This design was run with modified .lib files in place of the original ASAP7 PDK's. Gate delays, capacitances and power were changed (see the excerpt below), so these are not the results of the original ASAP7. The PDK's .lef, .gds and wire RC files are unchanged.

--- config.mk ---
export PLATFORM = asap7
export DESIGN_NAME = vga_object_scheduler
export DESIGN_NICKNAME = d
export VERILOG_FILES = /design/src/rtl/vga_object_scheduler.sv
export SDC_FILE = /design/constraint.sdc
export NUM_CORES = 1
export LEC_CHECK = 0
export ABC_AREA = 1
export BC_NLDM_LIB_FILES = /design/modified/asap7sc7p5t_AO_RVT_FF_nldm_211120.lib /design/modified/asap7sc7p5t_INVBUF_RVT_FF_nldm_220122.lib /design/modified/asap7sc7p5t_OA_RVT_FF_nldm_211120.lib /design/modified/asap7sc7p5t_SIMPLE_RVT_FF_nldm_211120.lib /design/modified/asap7sc7p5t_SEQ_RVT_FF_nldm_220123.lib
export BUFFER_PORTS_ARGS = -buffer_cell BUFx2_ASAP7_75t_R
export CAP_MARGIN = 20
export CORE_MARGIN = 1
export CORE_UTILIZATION = 50
export CORNER = BC
export DETAILED_ROUTE_END_ITERATION = 16
export GPL_TIMING_DRIVEN = 0
export MAX_ROUTING_LAYER = M5
export PLACE_DENSITY = 0.69
export SYNTH_ARGS = -nofsm -noshare
export SYNTH_HDL_FRONTEND = slang
export SYNTH_SLANG_ARGS = --single-unit
--- constraint.sdc ---
# times in ps, capacitances in fF
create_clock -name inClock -period 5590 [get_ports inClock]
set_input_delay 559 -clock inClock [delete_from_list [all_inputs] [get_ports inClock]]
set_output_delay 559 -clock inClock [all_outputs]
set_load 3 [all_outputs]
--- src/rtl/vga_object_scheduler.sv ---
// Double-buffered object rectangle store with a 2-stage hit-test/priority pixel pipeline.
// Shadow bank takes game-logic updates at any time; active bank is refreshed once per frame at vSync fall.
module vga_object_scheduler #(
    parameter int unsigned NUM_OBJ = 4,
    parameter int unsigned X_W = 10,
    parameter int unsigned Y_W = 10,
    parameter int unsigned COLOR_W = 24,
    parameter logic [COLOR_W-1:0] BG_COLOR = 24'h000000,
    localparam int unsigned IDX_W = (NUM_OBJ > 1) ? $clog2(NUM_OBJ) : 1
) (
    input  logic               reset,
    input  logic               inClock,
    input  logic               vSyncIn,
    input  logic               hSyncIn,
    input  logic               blankIn,
    input  logic [X_W-1:0]     xPixel,
    input  logic [Y_W-1:0]     yPixel,
    input  logic               updReq,
    input  logic [IDX_W-1:0]   updIdx,
    input  logic [X_W-1:0]     updX,
    input  logic [X_W-1:0]     updW,
    input  logic [Y_W-1:0]     updY,
    input  logic [Y_W-1:0]     updH,
    input  logic [COLOR_W-1:0] updColor,
    output logic               updAck,
    output logic               frameTick,
    output logic               vSyncOut,
    output logic               hSyncOut,
    output logic               blankOut,
    output logic [COLOR_W-1:0] rgbOut,
    output logic               hitValid,
    output logic [IDX_W-1:0]   hitIdx
);

    typedef enum logic [1:0] {
        S_INIT,
        S_SCAN,
        S_COMMIT
    } state_t;

    state_t r_state;
    state_t w_stateNext;

    logic r_vSyncPrev;
    logic r_ackPrev;
    logic w_vFall;
    logic w_ack;
    logic w_commit;

    logic [X_W-1:0]     r_shX [NUM_OBJ];
    logic [X_W-1:0]     r_shW [NUM_OBJ];
    logic [Y_W-1:0]     r_shY [NUM_OBJ];
    logic [Y_W-1:0]     r_shH [NUM_OBJ];
    logic [COLOR_W-1:0] r_shC [NUM_OBJ];

    logic [X_W-1:0]     r_acX [NUM_OBJ];
    logic [X_W-1:0]     r_acW [NUM_OBJ];
    logic [Y_W-1:0]     r_acY [NUM_OBJ];
    logic [Y_W-1:0]     r_acH [NUM_OBJ];
    logic [COLOR_W-1:0] r_acC [NUM_OBJ];

    logic [NUM_OBJ-1:0] w_hit;
    logic [NUM_OBJ-1:0] r_hit;
    logic               r_vSync1;
    logic               r_hSync1;
    logic               r_blank1;

    logic               w_found;
    logic [IDX_W-1:0]   w_winIdx;
    logic [COLOR_W-1:0] w_winColor;

    assign w_vFall = r_vSyncPrev & ~vSyncIn;

    always_ff @(posedge inClock or posedge reset) begin
        if (reset) begin
            r_state     <= S_INIT;
            r_vSyncPrev <= 1'b1;
            r_ackPrev   <= 1'b0;
        end else begin
            r_state     <= w_stateNext;
            r_vSyncPrev <= vSyncIn;
            r_ackPrev   <= w_ack;
        end
    end

    // Acks are only granted in SCAN, so a shadow write never coincides with the copy cycle.
    always_comb begin
        w_stateNext = r_state;
        w_ack       = 1'b0;
        w_commit    = 1'b0;
        case (r_state)
            S_INIT: begin
                if (w_vFall) w_stateNext = S_COMMIT;
            end
            S_SCAN: begin
                if (updReq && !r_ackPrev) w_ack = 1'b1;
                if (w_vFall) w_stateNext = S_COMMIT;
            end
            S_COMMIT: begin
                w_commit    = 1'b1;
                w_stateNext = S_SCAN;
            end
            default: w_stateNext = S_INIT;
        endcase
    end

    assign updAck    = w_ack;
    assign frameTick = w_commit;

    always_ff @(posedge inClock or posedge reset) begin
        if (reset) begin
            for (int unsigned i = 0; i < NUM_OBJ; i++) begin
                r_shX[i] <= '0;
                r_shW[i] <= '0;
                r_shY[i] <= '0;
                r_shH[i] <= '0;
                r_shC[i] <= '0;
                r_acX[i] <= '0;
                r_acW[i] <= '0;
                r_acY[i] <= '0;
                r_acH[i] <= '0;
                r_acC[i] <= '0;
            end
        end else begin
            for (int unsigned i = 0; i < NUM_OBJ; i++) begin
                // Out-of-range indices match no slot, so they are acked without a write.
                if (w_ack && (updIdx == IDX_W'(i))) begin
                    r_shX[i] <= updX;
                    r_shW[i] <= updW;
                    r_shY[i] <= updY;
                    r_shH[i] <= updH;
                    r_shC[i] <= updColor;
                end
                if (w_commit) begin
                    r_acX[i] <= r_shX[i];
                    r_acW[i] <= r_shW[i];
                    r_acY[i] <= r_shY[i];
                    r_acH[i] <= r_shH[i];
                    r_acC[i] <= r_shC[i];
                end
            end
        end
    end

    // One extra bit on the right-edge sums keeps rectangles past the screen edge from wrapping.
    always_comb begin
        w_hit = '0;
        for (int unsigned i = 0; i < NUM_OBJ; i++) begin
            w_hit[i] = (r_state != S_INIT)
                && (r_acW[i] != '0) && (r_acH[i] != '0)
                && (xPixel >= r_acX[i])
                && ({1'b0, xPixel} < ({1'b0, r_acX[i]} + {1'b0, r_acW[i]}))
                && (yPixel >= r_acY[i])
                && ({1'b0, yPixel} < ({1'b0, r_acY[i]} + {1'b0, r_acH[i]}));
        end
    end

    always_ff @(posedge inClock or posedge reset) begin
        if (reset) begin
            r_hit    <= '0;
            r_vSync1 <= 1'b1;
            r_hSync1 <= 1'b1;
            r_blank1 <= 1'b1;
        end else begin
            r_hit    <= w_hit;
            r_vSync1 <= vSyncIn;
            r_hSync1 <= hSyncIn;
            r_blank1 <= blankIn;
        end
    end

    always_comb begin
        w_found    = 1'b0;
        w_winIdx   = '0;
        w_winColor = BG_COLOR;
        for (int unsigned i = 0; i < NUM_OBJ; i++) begin
            if (r_hit[i] && !w_found) begin
                w_found    = 1'b1;
                w_winIdx   = IDX_W'(i);
                w_winColor = r_acC[i];
            end
        end
    end

    always_ff @(posedge inClock or posedge reset) begin
        if (reset) begin
            vSyncOut <= 1'b1;
            hSyncOut <= 1'b1;
            blankOut <= 1'b1;
            rgbOut   <= '0;
            hitValid <= 1'b0;
            hitIdx   <= '0;
        end else begin
            vSyncOut <= r_vSync1;
            hSyncOut <= r_hSync1;
            blankOut <= r_blank1;
            rgbOut   <= r_blank1 ? '0 : w_winColor;
            hitValid <= w_found && !r_blank1;
            hitIdx   <= (w_found && !r_blank1) ? w_winIdx : '0;
        end
    end

endmodule

--- asap7_excerpts/config.mk ---
# Some lines of asap7/config.mk
# A value set with ?= is a default, which the design's own settings replace.
export DONT_USE_CELLS          = *x1p*_ASAP7* *xp*_ASAP7*
export DONT_USE_CELLS          += SDF* ICG*
export MIN_ROUTING_LAYER       ?= M2
export MIN_CLK_ROUTING_LAYER   ?= M4
export MAX_ROUTING_LAYER       ?= M7
--- asap7_excerpts/tech.lef ---
# Some lines of asap7/lef/asap7_tech_1x_201209.lef
LAYER M1
  TYPE ROUTING ;
  DIRECTION VERTICAL ;
  PITCH 0.036 ;
  WIDTH 0.018 ;
END M1
LAYER M2
  TYPE ROUTING ;
  DIRECTION HORIZONTAL ;
  WIDTH 0.018 ;
  PITCH 0.045 0.036 ;
END M2
LAYER M3
  TYPE ROUTING ;
  DIRECTION VERTICAL ;
  PITCH 0.036 ;
  WIDTH 0.018 ;
END M3
LAYER M4
  TYPE ROUTING ;
  DIRECTION HORIZONTAL ;
  PITCH 0.048 ;
  WIDTH 0.024 ;
END M4
LAYER M5
  TYPE ROUTING ;
  DIRECTION VERTICAL ;
  PITCH 0.048 ;
  WIDTH 0.024 ;
END M5
LAYER M6
  TYPE ROUTING ;
  DIRECTION HORIZONTAL ;
  PITCH 0.064 ;
  WIDTH 0.032 ;
END M6
LAYER M7
  TYPE ROUTING ;
  DIRECTION VERTICAL ;
  PITCH 0.064 ;
  WIDTH 0.032 ;
  TYPE ROUTING ;
  DIRECTION VERTICAL ;
END M7
# Some lines of asap7/lef/asap7sc7p5t_28_R_1x_220121a.lef
SITE asap7sc7p5t
  CLASS CORE ;
  SIZE 0.054 BY 0.270 ;
END asap7sc7p5t
--- asap7_excerpts/setRC.tcl ---
# Some lines of asap7/setRC.tcl
# kohm/um and fF/um, for estimates until the routed wires are extracted.
set_layer_rc -layer M2 -resistance 4.62311E-02 -capacitance 1.84542E-01
set_layer_rc -layer M3 -resistance 3.63251E-02 -capacitance 1.53955E-01
set_layer_rc -layer M4 -resistance 2.03083E-02 -capacitance 1.89434E-01
set_layer_rc -layer M5 -resistance 1.93005E-02 -capacitance 1.71593E-01
set_layer_rc -layer M6 -resistance 1.18619E-02 -capacitance 1.76146E-01
set_layer_rc -layer M7 -resistance 1.25311E-02 -capacitance 1.47030E-01
set_wire_rc -signal -resistance 3.23151E-02 -capacitance 1.73323E-01
set_wire_rc -clock -resistance 5.13971E-02 -capacitance 1.44549E-01
--- asap7_excerpts/modified/cells.lib ---
/* Modified .lib (not the original ASAP7 values) */
/* Excerpt of the modified library that the flow read. It holds, for a selection of cell families,
   the type with the most instances after synthesis of the first run. Some cells of the worst setup
   path after synthesis of the first run are included. Delay tables are given for some arcs of that
   path, cut to the rows and columns near its slews and loads. The other tables are samples, cut to
   their first index points. All files have the units and conditions of the first. Other cells,
   attributes and tables are omitted. */
/* /design/modified/asap7sc7p5t_AO_RVT_FF_nldm_211120.lib (modified) */
library (asap7sc7p5t_AO_RVT_FF_nldm_211120) {
  delay_model : table_lookup;
  capacitive_load_unit (1,ff);
  leakage_power_unit : "1pW";
  time_unit : "1ps";
  voltage_unit : "1V";
  nom_voltage : 0.77;
  lu_table_template (delay_template_7x7_x1) {
    variable_1 : input_net_transition;
    variable_2 : total_output_net_capacitance;
  }
  power_lut_template (power_template_7x7_x1) {
    variable_1 : input_transition_time;
    variable_2 : total_output_net_capacitance;
  }
  cell (AO21x1_ASAP7_75t_R) {
    area : 0.08748;
    leakage_power () {
      value : 157.469;
    }
    pin (Y) {
      direction : output;
      function : "(A1 * A2) + (B)";
      timing () {
        related_pin : "A1";
        timing_sense : positive_unate;
        timing_type : combinational;
        cell_rise (delay_template_7x7_x1) {
          index_1 ("5, 10, 20");
          index_2 ("0.72, 1.44, 2.88");
          values ( \
            "18.8274, 22.3007, 28.5218", \
            "20.168, 23.6469, 29.8598", \
            "22.3876, 25.9301, 32.2091" \
          );
        }
      }
      internal_power () {
        related_pin : "B";
        when : "(!A1 * !A2)";
        rise_power (power_template_7x7_x1) {
          index_1 ("5, 10");
          index_2 ("0.72, 1.44, 2.88");
          values ( \
            "0.0797203, 0.0834707, 0.0867232", \
            "0.0758925, 0.0789786, 0.082345" \
          );
        }
      }
    }
    pin (A1) {
      direction : input;
      capacitance : 0.651008;
      rise_capacitance : 0.651008;
      fall_capacitance : 0.642177;
    }
    pin (A2) {
      direction : input;
      capacitance : 0.665882;
      rise_capacitance : 0.665882;
      fall_capacitance : 0.665701;
    }
    pin (B) {
      direction : input;
      capacitance : 0.666186;
      rise_capacitance : 0.658159;
      fall_capacitance : 0.666186;
    }
  }
}
/* /design/modified/asap7sc7p5t_INVBUF_RVT_FF_nldm_220122.lib (modified) */
library (asap7sc7p5t_INVBUF_RVT_FF_nldm_211120) {
  lu_table_template (delay_template_7x7_x1) {
    variable_1 : input_net_transition;
    variable_2 : total_output_net_capacitance;
  }
  power_lut_template (power_template_7x7_x1) {
    variable_1 : input_transition_time;
    variable_2 : total_output_net_capacitance;
  }
  cell (BUFx2_ASAP7_75t_R) {
    area : 0.0729;
    leakage_power () {
      value : 126.119;
    }
    pin (Y) {
      direction : output;
      function : "A";
      timing () {
        related_pin : "A";
        timing_sense : positive_unate;
        timing_type : combinational;
        cell_rise (delay_template_7x7_x1) {
          index_1 ("10, 20");
          index_2 ("5.76, 11.52");
          values ( \
            "32.8411, 45.0997", \
            "37.1196, 49.3764" \
          );
        }
      }
    }
    pin (A) {
      direction : input;
      capacitance : 0.628976;
      rise_capacitance : 0.628976;
      fall_capacitance : 0.62861;
    }
  }
  cell (INVx1_ASAP7_75t_R) {
    area : 0.04374;
    leakage_power () {
      value : 34.5732;
    }
    pin (Y) {
      direction : output;
      function : "!A";
      timing () {
        related_pin : "A";
        timing_sense : negative_unate;
        timing_type : combinational;
        cell_rise (delay_template_7x7_x1) {
          index_1 ("5, 10");
          index_2 ("0.72, 1.44, 2.88");
          values ( \
            "5.92027, 8.17137, 12.5794", \
            "7.60503, 10.0883, 14.4764" \
          );
        }
      }
      internal_power () {
        related_pin : "A";
        rise_power (power_template_7x7_x1) {
          index_1 ("5, 10, 20");
          index_2 ("0.72, 1.44");
          values ( \
            "0.0874238, 0.0900385", \
            "0.0841742, 0.0857478", \
            "0.0853093, 0.0859242" \
          );
        }
      }
    }
    pin (A) {
      direction : input;
      capacitance : 0.868319;
      rise_capacitance : 0.868271;
      fall_capacitance : 0.868319;
    }
  }
}
/* /design/modified/asap7sc7p5t_OA_RVT_FF_nldm_211120.lib (modified) */
library (asap7sc7p5t_OA_RVT_FF_nldm_211120) {
  lu_table_template (delay_template_7x7_x1) {
    variable_1 : input_net_transition;
    variable_2 : total_output_net_capacitance;
  }
  cell (OAI21x1_ASAP7_75t_R) {
    area : 0.11664;
    leakage_power () {
      value : 100.732;
    }
    pin (Y) {
      direction : output;
      function : "(!A1 * !A2) + (!B)";
      timing () {
        related_pin : "A1";
        timing_sense : negative_unate;
        timing_type : combinational;
        cell_rise (delay_template_7x7_x1) {
          index_1 ("5, 10, 20");
          index_2 ("0.72, 1.44");
          values ( \
            "8.15779, 10.2078", \
            "9.76859, 11.7865", \
            "12.4568, 14.9527" \
          );
        }
      }
    }
    pin (A1) {
      direction : input;
      capacitance : 1.31356;
      rise_capacitance : 1.31356;
      fall_capacitance : 1.29842;
    }
    pin (A2) {
      direction : input;
      capacitance : 1.14366;
      rise_capacitance : 1.14227;
      fall_capacitance : 1.14366;
    }
    pin (B) {
      direction : input;
      capacitance : 1.46162;
      rise_capacitance : 1.46097;
      fall_capacitance : 1.46162;
    }
  }
}
/* /design/modified/asap7sc7p5t_SIMPLE_RVT_FF_nldm_211120.lib (modified) */
library (asap7sc7p5t_SIMPLE_RVT_FF_nldm_250407) {
  lu_table_template (delay_template_7x7) {
    variable_1 : input_net_transition;
    variable_2 : total_output_net_capacitance;
  }
  cell (AND2x2_ASAP7_75t_R) {
    area : 0.08748;
    cell_leakage_power : 159.932;
    leakage_power () {
      value : 159.932;
    }
    pin (Y) {
      direction : output;
      function : "(A * B)";
    }
    pin (A) {
      direction : input;
      capacitance : 0.531595;
      rise_capacitance : 0.531595;
      fall_capacitance : 0.520982;
    }
    pin (B) {
      direction : input;
      capacitance : 0.54239;
      rise_capacitance : 0.541571;
      fall_capacitance : 0.54239;
    }
  }
  cell (AND4x1_ASAP7_75t_R) {
    area : 0.10206;
    pin (Y) {
      direction : output;
      function : "(A * B * C * D)";
      timing () {
        related_pin : "D";
        timing_sense : positive_unate;
        timing_type : combinational;
        cell_rise (delay_template_7x7) {
          index_1 ("5, 10");
          index_2 ("0.72, 1.44, 2.88");
          values ( \
            "25.8488, 29.3134, 35.1239", \
            "26.5651, 30.0264, 35.8296" \
          );
        }
      }
    }
    pin (A) {
      direction : input;
      capacitance : 0.618135;
      rise_capacitance : 0.617005;
      fall_capacitance : 0.618135;
    }
    pin (B) {
      direction : input;
      capacitance : 0.577027;
      rise_capacitance : 0.577027;
      fall_capacitance : 0.567117;
    }
    pin (C) {
      direction : input;
      capacitance : 0.575384;
      rise_capacitance : 0.575384;
      fall_capacitance : 0.564594;
    }
    pin (D) {
      direction : input;
      capacitance : 0.592253;
      rise_capacitance : 0.592253;
      fall_capacitance : 0.580777;
    }
  }
  cell (MAJx2_ASAP7_75t_R) {
    area : 0.13122;
    cell_leakage_power : 185.336;
    leakage_power () {
      value : 185.336;
    }
    pin (Y) {
      direction : output;
      function : "(A * B) + (A * C) + (B * C)";
      timing () {
        related_pin : "A";
        timing_sense : positive_unate;
        timing_type : combinational;
        cell_rise (delay_template_7x7) {
          index_1 ("5, 10, 20");
          index_2 ("1.44, 2.88, 5.76");
          values ( \
            "17.5831, 20.3034, 24.9571", \
            "19.1113, 21.8274, 26.4698", \
            "22.1342, 24.8423, 29.4738" \
          );
        }
      }
    }
    pin (A) {
      direction : input;
      capacitance : 0.89112;
      rise_capacitance : 0.89112;
      fall_capacitance : 0.890707;
    }
    pin (B) {
      direction : input;
      capacitance : 1.68844;
      rise_capacitance : 1.67353;
      fall_capacitance : 1.68844;
    }
    pin (C) {
      direction : input;
      capacitance : 1.45403;
      rise_capacitance : 1.45059;
      fall_capacitance : 1.45403;
    }
  }
  cell (NAND2x1_ASAP7_75t_R) {
    area : 0.08748;
    cell_leakage_power : 85.4367;
    leakage_power () {
      value : 85.4367;
    }
    pin (Y) {
      direction : output;
      function : "(!A) + (!B)";
      timing () {
        related_pin : "A";
        timing_sense : negative_unate;
        timing_type : combinational;
        cell_rise (delay_template_7x7) {
          index_1 ("5, 10, 20");
          index_2 ("0.72, 1.44, 2.88");
          values ( \
            "9.77122, 12.2941, 17.1981", \
            "11.8364, 14.3743, 19.3118", \
            "15.4908, 18.5105, 23.6426" \
          );
        }
      }
    }
    pin (A) {
      direction : input;
      capacitance : 1.48899;
      rise_capacitance : 1.48899;
      fall_capacitance : 1.44253;
    }
    pin (B) {
      direction : input;
      capacitance : 1.49116;
      rise_capacitance : 1.48894;
      fall_capacitance : 1.49116;
    }
  }
  cell (NOR2x1_ASAP7_75t_R) {
    area : 0.08748;
    cell_leakage_power : 66.9744;
    leakage_power () {
      value : 66.9744;
    }
    pin (Y) {
      direction : output;
      function : "(!A * !B)";
      timing () {
        related_pin : "A";
        timing_sense : negative_unate;
        timing_type : combinational;
        cell_rise (delay_template_7x7) {
          index_1 ("5, 10, 20");
          index_2 ("0.72, 1.44");
          values ( \
            "9.40427, 12.0226", \
            "11.0935, 13.7954", \
            "13.2697, 16.4911" \
          );
        }
      }
    }
    pin (A) {
      direction : input;
      capacitance : 1.18749;
      rise_capacitance : 1.1475;
      fall_capacitance : 1.18749;
    }
    pin (B) {
      direction : input;
      capacitance : 1.20357;
      rise_capacitance : 1.20357;
      fall_capacitance : 1.20143;
    }
  }
  cell (OR2x2_ASAP7_75t_R) {
    area : 0.08748;
    cell_leakage_power : 107.867;
    leakage_power () {
      value : 107.867;
    }
    pin (Y) {
      direction : output;
      function : "(A) + (B)";
      timing () {
        related_pin : "A";
        timing_sense : positive_unate;
        timing_type : combinational;
        cell_rise (delay_template_7x7) {
          index_1 ("5, 10");
          index_2 ("1.44, 2.88");
          values ( \
            "15.9977, 18.6357", \
            "17.7457, 20.3768" \
          );
        }
      }
    }
    pin (A) {
      direction : input;
      capacitance : 0.798025;
      rise_capacitance : 0.7805;
      fall_capacitance : 0.798025;
    }
    pin (B) {
      direction : input;
      capacitance : 0.795138;
      rise_capacitance : 0.795138;
      fall_capacitance : 0.794345;
    }
  }
  cell (TIEHIx1_ASAP7_75t_R) {
    area : 0.04374;
    cell_leakage_power : 0.994573;
    leakage_power () {
      value : 0.994573;
    }
    pin (H) {
      direction : output;
      function : "1";
    }
  }
  cell (XOR2x2_ASAP7_75t_R) {
    area : 0.16038;
    cell_leakage_power : 160.874;
    leakage_power () {
      value : 160.874;
    }
    pin (Y) {
      direction : output;
      function : "(A * !B) + (!A * B)";
      timing () {
        related_pin : "A";
        timing_sense : non_unate;
        timing_type : combinational;
        cell_rise (delay_template_7x7) {
          index_1 ("5, 10, 20");
          index_2 ("1.44, 2.88");
          values ( \
            "29.1039, 32.3611", \
            "30.9526, 34.2151", \
            "34.1678, 37.433" \
          );
        }
      }
    }
    pin (A) {
      direction : input;
      capacitance : 1.21491;
      rise_capacitance : 1.12084;
      fall_capacitance : 1.21491;
    }
    pin (B) {
      direction : input;
      capacitance : 1.31972;
      rise_capacitance : 1.31972;
      fall_capacitance : 1.31174;
    }
  }
}
/* /design/modified/asap7sc7p5t_SEQ_RVT_FF_nldm_220123.lib (modified) */
library (asap7sc7p5t_SEQ_RVT_FF_nldm_220123) {
  lu_table_template (delay_template_7x7) {
    variable_1 : input_net_transition;
    variable_2 : total_output_net_capacitance;
  }
  power_lut_template (passive_power_template_7x1) {
    variable_1 : input_transition_time;
  }
  cell (DFFASRHQNx1_ASAP7_75t_R) {
    area : 0.37908;
    leakage_power () {
      value : 179.231;
    }
    pin (QN) {
      direction : output;
      function : "IQN";
      timing () {
        related_pin : "CLK";
        timing_sense : non_unate;
        timing_type : rising_edge;
        cell_rise (delay_template_7x7) {
          index_1 ("5, 10");
          index_2 ("0.72, 1.44");
          values ( \
            "67.6073, 74.0707", \
            "70.38, 76.8618" \
          );
        }
      }
    }
    pin (CLK) {
      direction : input;
      capacitance : 0.639003;
      rise_capacitance : 0.639003;
      fall_capacitance : 0.638757;
      internal_power () {
        when : "(!D * !RESETN * !SETN * !QN)";
        rise_power (passive_power_template_7x1) {
          index_1 ("5, 10, 20");
          values ( \
            "0.277635, 0.273618, 0.269727" \
          );
        }
      }
    }
    pin (D) {
      direction : input;
      capacitance : 0.791755;
      rise_capacitance : 0.791755;
      fall_capacitance : 0.788049;
    }
    pin (RESETN) {
      direction : input;
      capacitance : 1.01969;
      rise_capacitance : 1.01969;
      fall_capacitance : 1.01638;
    }
    pin (SETN) {
      direction : input;
      capacitance : 1.47886;
      rise_capacitance : 1.47588;
      fall_capacitance : 1.47886;
    }
    ff (IQN,IQNN) {
      clear : "!SETN";
      clocked_on : "CLK";
      next_state : "!D";
      preset : "!RESETN";
    }
  }
}
(results with the modified .lib)
# Use of the excerpt's cells after synthesis of the first run
# synth_cell_usage
cell	n	area_um2
INVx1	742	32.455
DFFASRHQNx1	552	209.252
AO21x1	516	45.140
AND2x2	362	31.668
OAI21x1	238	27.760
NOR2x1	211	18.458
NAND2x1	191	16.709
BUFx2	147	10.716
XOR2x2	78	12.510
MAJx2	73	9.579
OR2x2	21	1.837
AND4x1	18	1.837
TIEHIx1	1	0.044
types not in the excerpt (27)	514	55.054
total	3664	473.019

# Cell delays on the worst setup path before layout of the first run
# Ideal clock, no wire load.
# synth_path_start
kind	in2out
input_arrival_ps	559.0
# synth_path_arcs
cell	arc	edge_in_out	in_slew_ps	output_load_fF	cell_delay_ps
AND4x1	D -> Y	rise -> rise	0.0	0.63	24.7
BUFx2	A -> Y	rise -> rise	12.1	6.24	34.8
# synth_capture
t_arrival_ps	618.5
t_required_ps	5031.0
path_slack_ps	4412.5

(results with the modified .lib)
==> results of run 1 <==
## cell type report
cell class / instances / area, µm² / share of cell area
Clock inverter: 21 / 2.30 / 0.00435
Inverter: 755 / 33.3 / 0.0628
Clock buffer: 33 / 9.33 / 0.0176
Multi-Input combinational cell: 2162 / 215 / 0.406
Timing Repair Buffer: 126 / 12.7 / 0.0239
Tap cell: 283 / 8.25 / 0.0156
Buffer: 194 / 15.5 / 0.0293
Sequential cell: 552 / 209 / 0.395
Tie cell: 552 / 24.1 / 0.0456
## worst min path at each step
stage | start | cells past startpoint | end | slack, ps
2_1_floorplan | r_hSync1 | 1 | hSyncOut | 57
3_3_place_gp | r_hSync1 | 1 | hSyncOut | 57
3_5_place_dp | r_hSync1 | 1 | hSyncOut | 58
4_1_cts | r_hSync1 | 1 | hSyncOut | 52
5_1_grt | r_hSync1 | 1 | hSyncOut | 48
6_report | r_hSync1 | 1 | hSyncOut | 46
## Yosys cell counts (3+ instances only)
cell type,count
DFFASRHQNx1,552
AOI22x1,4
OR3x1,7
OA211x2,3
AND2x2,362
OR5x1,3
OAI22x1,18
FAx1,11
OA21x2,53
NOR2x1,211
BUFx6f,9
OR4x1,15
AO32x1,11
BUFx4f,3
AO22x1,17
AND3x1,231
OAI21x1,238
INVx2,12
NAND2x1,191
MAJx2,73
BUFx3,33
NAND3x1,5
BUFx2,147
OR2x2,21
NOR2x2,7
XOR2x1,3
INVx1,742
XOR2x2,78
XNOR2x2,40
AO21x1,516
AOI21x1,18
NOR3x1,3
AND4x1,18
## state kept, by name, summed over array words and instances (netlist names), 2 cells and up
name,flops
r_shW,40
r_shY,40
r_acW,40
r_acX,40
r_acY,40
r_hit,4
r_acC,96
r_shH,40
rgbOut,24
r_shC,96
hitIdx,2
r_state,2
r_shX,40
r_acH,40
## per-layer routing
metal | routed length [µm] | GRT usage | vias to the layer above
M3 | 6010 | 0.280 | 2067
M2 | 4180 | 0.307 | 18964
M6 | 0 | - | 0
M5 | 270 | 0.0196 | 0
M4 | 1250 | 0.0220 | 184
M7 | 0 | - | -
M1 | - | - | 12239
## per-stage QoR
step / instances / hold slack, ps / cell area (µm²)
floorplan: 4215 / 57.0 / 497
global placement: 4610 / 57.4 / 514
detailed placement: 4624 / 57.8 / 518
CTS: 4678 / 51.5 / 530
global route: 4678 / 48.4 / 530
finish: 4678 / 46.4 / 530
## cell families (layout without fill, tap and decap cells)
| logic type | Yosys count | in the layout | share of synthesized area |
|---|---|---|---|
| other | 1 | 552 | 0.0000925 |
| adder cells (fa/ha/maj) | 84 | 84 | 0.0250 |
| XOR/XNOR | 122 | 122 | 0.0415 |
| AND/OR/NAND/NOR | 1078 | 1078 | 0.203 |
| buffers and inverters | 949 | 1129 | 0.103 |
| flip-flops | 552 | 552 | 0.442 |
| AO/OA/AOI/OAI | 878 | 878 | 0.185 |
## power by group through the flow
stage               clock (W)  combinational, W  sequential (W)
floorplan                   0          0.000297        0.000218
global placement            0          0.000329        0.000224
detailed placement          0          0.000333        0.000216
CTS                  0.000102          0.000334        0.000212
global route         0.000106          0.000350        0.000215
finish               0.000101          0.000335        0.000212
## worst max-delay path, stage by stage
cell	delay [ps]
BUFx2	18
AND4x1	27
BUFx2	31
BUFx2	34
==> impl_results.md, run 1 <==
* Run status: finished, final reports clean
* Total power at 0.000648 W
* FMAX at roughly 810 MHz
* DP HPWL at 8970 µm
* Final Hold Violating Endpoints at 0
* Synth area leader: DFFASRHQNx1
* CTS tree: built
* Area grow syn2layout at 12.0%
* Vias at between 30000 and 40000
* Sw frac at 0.490
* Crit Path Max Fanout at 6
* Sequential share of the synthesized area at 0.442
* CTS buffer count at 29
* Post-CTS setup buffers at 0
* DR DRC count at 0
* Vias in the first global route at a little under 30000
* P_leak at ~370 nW
* WP data required at ~5000 ps
* WL final at 11700 µm
* Starting Density at 0.505
* Synthesis warning total at 1
* Final worst path period share at 0.220
* Setup Total Neg Slack at 0 ps
* Filler cells at between 5000 and 6000
* DR vias/cell at around 7.2
* Min cycle time layout at about 1200 ps
* Largest net degree at the start of global routing at 44
* Startpoint Class: input port
* Synth Instances at about 3700
* CTS root buf: BUFx8
* Final max-slew violation count at 0
* Max_cap viols at 0
* Sequential Power Share at 0.327
* Drt wl/cell at roughly 2.5 µm
* Cell variety after synth at 40
* R2R setup slack at about 5000 ps
* Worst slew pin tran at 139 ps
* Int Pwr at about 0.00033 W
* Total GRT Usage at 0.169
* Routability cong. at approximately 0.66
* Worst hold path class: reg -> reg
* Antenna-violating nets left at 0
* Die area at between 1000 and 1500 µm²
* Worst skew pair latency at 137 ps
* Reg2Reg Launch Point: r_acH[20]
* Critical path class: in -> out
* Unrepaired setup endpoints after global routing: no
* Most common cell after layout, fill and taps aside: INVx1
* Die Wd at roughly 33 µm
* Hold buffers post-CTS at 0
* Post-synth top flop: DFFASRHQNx1
* Post-CTS sizing at 0
* # H-tree levels at 1
* Nets at around 4500
* Initial DRC count at between 700 and 800
* # port buffers at about 110
* Crit path launch: updReq
* Die H at 32.8 µm
* WP data arrival at about 670 ps
* Placeable Area at around 940 µm²
* Number of cell rows at approximately 110
* Clk sink count at roughly 550
* Maximum root-to-sink buffer count at 3
* Clock power share at 0.157
* #FFs+latches synth at ~550
* Gate power share at 0.516
* Reg2reg end: r_hit[1]
* Reg clk slew, reported paths at 31 ps
* Fin worst setup slack at 4360 ps
* R2r worst-path depth at 18
* Diode count at 0
* Fin util at 0.565
* Worst Setup EP: updAck
* Fraction of layout cells with a size suffix above 1 at 0.234
* VDD IR max at 574 µV
* Final setup fails at 0
* Cell area after synthesis at 473 µm²
* Sw Pwr at between 0.0003 and 0.0004 W
* First-pass DRT Iterations at 4
* Commonest cells after routing, fill and taps aside: INVx1, DFFASRHQNx1, TIEHIx1, AO21x1, AND2x2
* Setup WS pre-CTS at between 4000 and 5000 ps
* Power per cell area at around 1200 nW/µm²
* Top post-synthesis cells by area: DFFASRHQNx1, AO21x1, INVx1
* GR Overflow Total at 0
* Top cell type's share of synthesized area at 0.442
* Skew final at approximately 15 ps
* Synthesized area per cell at approximately 0.13 µm²
* Async SR Flop Fraction at 1.00
* Slew HR at 0.565
* Num ports at 124
* First-pass GRT wire length at between 15000 and 20000 µm
* Crit. End Element: primary output
Power figures use the tool's default switching activity.
==> run 2: changes to the inputs <==
- PLACE_DENSITY: 0.69 -> 0.71
- clock period: 5590 -> 1000 ps (I/O delays scaled with it)
(results with the modified .lib)
==> run 2 against run 1 <==
Global-route usage down 0.25 points. Sequential cell count did not move. Final cell count increased by 1.2%. Critical path type is now reg -> reg. Largest cell class unchanged.
==> impl_results.md, run 2 (synthesis results as in run 1) <==
* Multi-input gate area at 215 µm² (unchanged)
* Top flop regs: r_acC: 96 flops, r_shC: 96 flops (unchanged)
* WP data arrival at 706 ps (was 671 ps)
* Unrepaired setup endpoints after global routing: no (unchanged)
* Antenna-violating nets left at 0 (unchanged)
* Startpoint Class: flip-flop (was input port)
* Filler cells at 5257 (was 5370)
* GR Overflow Total at 0 (unchanged)
* Max_cap viols at 0 (unchanged)
* First-pass GRT wire length at 17000 µm (was 17100 µm)
* Post-CTS sizing at 0 (unchanged)
* Maximum root-to-sink buffer count at 3 (unchanged)
* Final max-slew violation count at 0 (unchanged)
* Setup Total Neg Slack at 0 ps (unchanged)
* Fraction of layout cells with a size suffix above 1 at 0.244 (was 0.234)
* M4 wire len at 1240 µm (was 1250 µm)
* Area grow syn2layout at 12.4% (was 12.0%)
* DR DRC count at 0 (unchanged)
* Final Hold Violating Endpoints at 0 (unchanged)
* Crit. End Element: flip-flop (was primary output)
* Starting Density at 0.505 (unchanged)
* Largest net degree at the start of global routing at 101 (was 44)
* Power per cell area at 6780 nW/µm² (was 1220 nW/µm²)
* # port buffers at 112 (unchanged)
* CP most frequent cell: INVx1 (was BUFx2)
* Worst slew pin tran at 288 ps (was 139 ps)
* Total GRT Usage at 0.166 (was 0.169)
* VDD IR max at 2710 µV (was 574 µV)
* Die Wd at 32.8 µm (unchanged)
* Diode count at 0 (unchanged)
* Crit Path Max Fanout at 5 (was 6)
* Die H at 32.8 µm (unchanged)
* Initial DRC count at 709 (was 754)
* First-pass DRT Iterations at 6 (was 4)
* Slowest cell on the critical path: DFFASRHQNx1 (was BUFx2)
* CP Cell Sequence: NOR2x1 -> INVx1 -> FAx1 -> INVx1 -> FAx1 -> INVx1 -> FAx1 -> NOR2x1 -> AO21x1 -> AO21x1 -> OR2x2 -> INVx1 -> NAND2x1 -> OR2x2 -> NOR3x1 -> NOR2x1 -> NAND2x1 -> NOR2x2 (was BUFx2 -> AND4x1 -> BUFx2 -> BUFx2)
* M3 routed WL at 5880 µm (was 6010 µm)
* # H-tree levels at 1 (unchanged)
* Drt wl/cell at 2.43 µm (was 2.50 µm)
* Routability cong. at 0.660 (was 0.661)
* Worst skew pair latency at 139 ps (was 137 ps)
* DR vias/cell at 7.01 (was 7.15)
* Slowest cell delay on critical path at 122 ps (was 34 ps)
* FMAX at about 1700 MHz
* Critical path class: reg -> reg (was in -> out)
* Vias in the first global route at 29279 (was 29253)
* Placeable Area at 937 µm² (unchanged)
* CTS root buf: BUFx8 (unchanged)
* Worst hold path class: in -> reg (was reg -> reg)
* Final Instance Count excl. Fillers at 4734 (was 4678)
* Min cycle time layout at ~580 ps
* Final setup fails at 0 (unchanged)
* Clk sink count at 552 (unchanged)
* Placed Cells at 4616 (was 4624)
* Number of cell rows at 113 (unchanged)
* Most common cell after layout, fill and taps aside: INVx1 (unchanged)
* DP HPWL at 8830 µm (was 8970 µm)
* WP data required at 1128 ps (was 5031 ps)
* WL final at 11500 µm (was 11700 µm)
* Num ports at 124 (unchanged)
* Crit path max-delay family: simple AND/OR/NAND/NOR gates (was buffers and inverters)
* Die area at 1070 µm² (unchanged)
* Reg clk slew, reported paths at 27 ps (was 31 ps)
* Run status: finished, final reports clean (unchanged)
* M2 Routed Length at 4120 µm (was 4180 µm)
* Register area at 209 µm² (unchanged)
* Slew HR at 0.0994 (was 0.565)
* Nets at 4536 (was 4475)
* Skew final at 15.4 ps (was 15.2 ps)
* Worst Hold Slack at 2.84 ps (was 46.4 ps)
* CTS tree: built (unchanged)
* Buf/Inv on CP at 4 (was 3)
* CTS buffer count at 29 (unchanged)
* P_leak at 368 nW (was 367 nW)
* Vias at 33198 (was 33454)
* Commonest cells after routing, fill and taps aside: INVx1, DFFASRHQNx1, TIEHIx1, AO21x1, AND2x2 (unchanged)
* Final worst path period share at 0.578
==> run 2: path summary, 6_finish.rpt <==
path	start	endpoint	slack, ps	cells after the start
worst min-delay path	updY[1]	r_shY[11]	3	3
min in group asynchronous	reset	rgbOut[16]	7	4
worst max-delay path	r_acH[20]	r_hit[1]	422	18
max in group asynchronous	reset	r_acW[12]	683	7
worst min register to register	r_hSync1	hSyncOut	49	1
worst max register to register	r_acH[20]	r_hit[1]	422	18
==> run 2: per-layer routing <==
layer / vias up / global-route usage / part of all wire
M1: 12357 / - / -
M2: 18627 / 0.305 / 0.36
M3: 2035 / 0.276 / 0.51
M4: 179 / 0.0213 / 0.11
M5: 0 / 0.0176 / 0.021
M6: 0 / - / 0
M7: - / - / 0
==> run 2: report_power, final <==
part	internal, W	switching (W)
logic	0.000691	0.00118
clock network	0.000201	0.000350
registers	0.000955	0.000232
==> run 2: timing repair <==
action                                 in CTS  in global routing
setup buffers                               0                  0
endpoints found under the hold margin     245                  3
hold buffers                               65                  3
==> run 2: worst reg2reg max path: stages, from the launching register on <==
cell and delay [ps]:
DFFASRHQNx1 122, NOR2x1 33, INVx1 24, FAx1 19
INVx1 21, FAx1 26, INVx1 29, FAx1 75
NOR2x1 32, AO21x1 33, AO21x1 26, OR2x2 20
INVx1 10, NAND2x1 10, OR2x2 22, NOR3x1 15
NOR2x1 20, NAND2x1 21, NOR2x2 18
==> run 2: metrics by stage <==
stage           util  setup WS, ps  power (W)  area (µm²)
3_3_place_gp   0.548          -156    0.00305         514
3_5_place_dp   0.550           427    0.00306         516
4_1_cts        0.567           423    0.00360         531
2_1_floorplan      -          87.4    0.00285         497
5_1_grt        0.567           399    0.00373         532
6_report       0.567           422    0.00361         532
==> run 2: cell type report <==
cell class,count,share of cell area
clock buffer,33,0.0175
multi-input combinational,2162,0.404
sequential,552,0.394
tie,552,0.0454
timing repair buffer,187,0.0296
buffer,194,0.0291
tap,283,0.0155
inverter,755,0.0628
clock inverter,16,0.00225
==> run 3: changes to the inputs <==
- clock period: 1000 -> 470 ps (I/O delays scaled with it)
(results with the modified .lib)
==> run 3 against run 2 <==
Design area is 4.1% higher. Combinational power grew 120%. Die area unchanged. Worst setup slack lost 490 ps. Worst hold slack improved by 1.3 ps. Critical path depth shrank 2. Sequential share of layout area decreased by 1.5 points. First-iteration DRC count rose by 16%. Critical path type unchanged. The flow now finishes with violations (max-slew violations, negative setup slack).
==> impl_results.md, run 3 (synthesis results as in run 1) <==
* Fraction of layout cells with a size suffix above 1 at 0.289 (was 0.244)
* Hold Crit Depth at 6 (was 3)
* Worst skew pair latency at 140 ps (was 139 ps)
* Final max-slew violation count at 33 (was 0)
* Final Hold Violating Endpoints at 0 (unchanged)
* Drt wl/cell at 2.35 µm (was 2.43 µm)
* Most common cell after layout, fill and taps aside: INVx1 (unchanged)
* Slew HR at -0.0665 (was 0.0994)
* Commonest cells after routing, fill and taps aside: INVx1, BUFx2, DFFASRHQNx1, TIEHIx1, AO21x1 (was INVx1, DFFASRHQNx1, TIEHIx1, AO21x1, AND2x2)
* Nets at 4814 (was 4536)
* Finished Cell Area at 553 µm² (was 532 µm²)
* Critical path class: reg -> reg (unchanged)
* Area grow syn2layout at 17.0% (was 12.4%)
* Reg2reg end: r_hit[1] (unchanged)
* First-pass DRT Iterations at 4 (was 6)
* Num ports at 124 (unchanged)
* CTS tree: built (unchanged)
* Maximum root-to-sink buffer count at 3 (unchanged)
* # port buffers at 112 (unchanged)
* Top flop regs: r_acC: 96 flops, r_shC: 96 flops (unchanged)
* Worst Hold Endpoint: r_shY[32] (was r_shY[11])
* Final setup fails at 2 (was 0)
* Die H at 32.8 µm (unchanged)
* CTS root buf: BUFx8 (unchanged)
* Starting Density at 0.505 (unchanged)
* Reg2Reg Launch Point: r_acH[21] (was r_acH[20])
* Run status: complete, but fails checks (was finished, final reports clean)
* DR vias/cell at 6.98 (was 7.01)
* DR DRC count at 0 (unchanged)
* Filler cells at 5190 (was 5257)
* Initial DRC count at 821 (was 709)
* Largest net degree at the start of global routing at 126 (was 101)
* Die Wd at 32.8 µm (unchanged)
* Worst slew pin tran at 341 ps (was 288 ps)
* GR Overflow Total at 0 (unchanged)
* Diode count at 0 (unchanged)
* Fin worst setup slack at -65.7 ps (was 422 ps)
* M2 GRT Util at 0.305 (about the same)
* Instance area at placement at 516 µm² (about the same)
* # H-tree levels at 1 (unchanged)
* Startpoint Class: flip-flop (unchanged)
* Max_cap viols at 0 (unchanged)
* Die area at 1070 µm² (unchanged)
* WP data arrival at 638 ps (was 706 ps)
* GR peak layer: M2 (unchanged)
* Failing checks: max-slew violations, negative setup slack
* Power per cell area at 14100 nW/µm² (was 6780 nW/µm²)
* Vias in the first global route at 31082 (was 29279)
* VDD IR max at 5970 µV (was 2710 µV)
* Reg clk slew, reported paths at 35 ps (was 27 ps)
* Final worst path period share at 1.14 (was 0.578)
* CTS buffer count at 29 (unchanged)
* Setup WS pre-CTS at -88.3 ps (was 427 ps)
* Number of cell rows at 113 (unchanged)
* Unrepaired setup endpoints after global routing: yes (was no)
* Fin util at 0.590 (was 0.567)
* Skew final at 18.2 ps (was 15.4 ps)
* R2R setup slack at -66 ps (was 422 ps)
* GR Util M3 at 0.291 (was 0.276)
* P_leak at 389 nW (was 368 nW)
* Clk sink count at 552 (unchanged)
* Worst hold path class: in -> reg (unchanged)
* Crit Path Max Fanout at 5 (unchanged)
* DP HPWL at 8710 µm (was 8830 µm)
* FMAX at 1870 MHz (was 1730 MHz)
* Crit. End Element: flip-flop (unchanged)
* Global-route track usage on M4 at 0.0192 (was 0.0213)
* Routability cong. at 0.651 (was 0.660)
* Vias at 34993 (was 33198)
* WL final at 11800 µm (was 11500 µm)
* WP data required at 572 ps (was 1128 ps)
* First-pass GRT wire length at 17500 µm (was 17000 µm)
* R2r worst-path depth at 16 (was 18)
* Total GRT Usage at 0.170 (was 0.166)
* Min cycle time layout at 536 ps (was 578 ps)
* Placeable Area at 937 µm² (unchanged)
* HP Start: updY[2] (was updY[1])
* Antenna-violating nets left at 0 (unchanged)
[run 3: worst max path at each step]
| stage | slack [ps] | startpoint | end |
|---|---|---|---|
| after CTS | -72 | r_acH[20] | r_hit[1] |
| final | -66 | r_acH[21] | r_hit[1] |
| after floorplan | -31 | r_acH[20] | r_hit[1] |
| after global placement | -196 | reset | r_blank1 |
| after global routing | -92 | r_acH[20] | r_hit[1] |
| after detailed placement | -88 | r_acH[20] | r_hit[1] |
[run 3: layer usage]
metal  wire length (µm)  vias up
M1                    -    12916
M2                 4080    19719
M3                 6190     2188
M4                 1290      170
M5                  236        0
M6                    0        0
M7                    0        -
[run 3: power by group]
part | switching [W] | internal, W
clock network | 0.000764 | 0.000434
logic | 0.00254 | 0.00152
registers | 0.000485 | 0.00203
[run 3: critical path, cell delays in order (launching register included)]
cell and delay (ps):
DFFASRHQNx1 123, FAx1 37, INVx1 20, FAx1 27, INVx1 26, FAx1 79
NOR2x1 24, AO21x1 24, AO21x1 20, OR2x2 19, INVx2 7, NAND2x1 11
OR2x2 20, NOR3x1 13, NOR2x1 18, NAND2x1 17, NOR2x2 17
[run 3: metrics by stage]
stage                     TNS, ps  total power [W]  hold WS [ps]  instances
after floorplan             -30.9          0.00606          28.8       4215
after global placement       -717          0.00647          47.3       4610
after detailed placement     -108          0.00650          47.4       4615
after CTS                   -94.9          0.00775        0.0409       5008
after global routing         -131          0.00804          2.09       5015
final                       -88.0          0.00778          4.12       5015
[run 3: final cells by class]
cell class / count / area (µm²) / share of cell area
tie cells: 552 / 24.1 / 0.0436
inverters: 755 / 33.6 / 0.0608
repair buffers: 465 / 36.2 / 0.0655
plain buffers: 194 / 15.6 / 0.0281
well taps: 283 / 8.25 / 0.0149
multi-input cells: 2162 / 215 / 0.389
clock inverters: 18 / 1.85 / 0.00335
clock buffers: 34 / 9.42 / 0.0170
flip-flops and latches: 552 / 209 / 0.378
[run 3: repair_timing]
item                                   CTS  global route
setup endpoints to repair                3             3
pin swaps                                0             3
endpoints found under the hold margin  387             1
setup buffers                            5             4
hold buffers                           336             1
gates resized for setup                  4             0
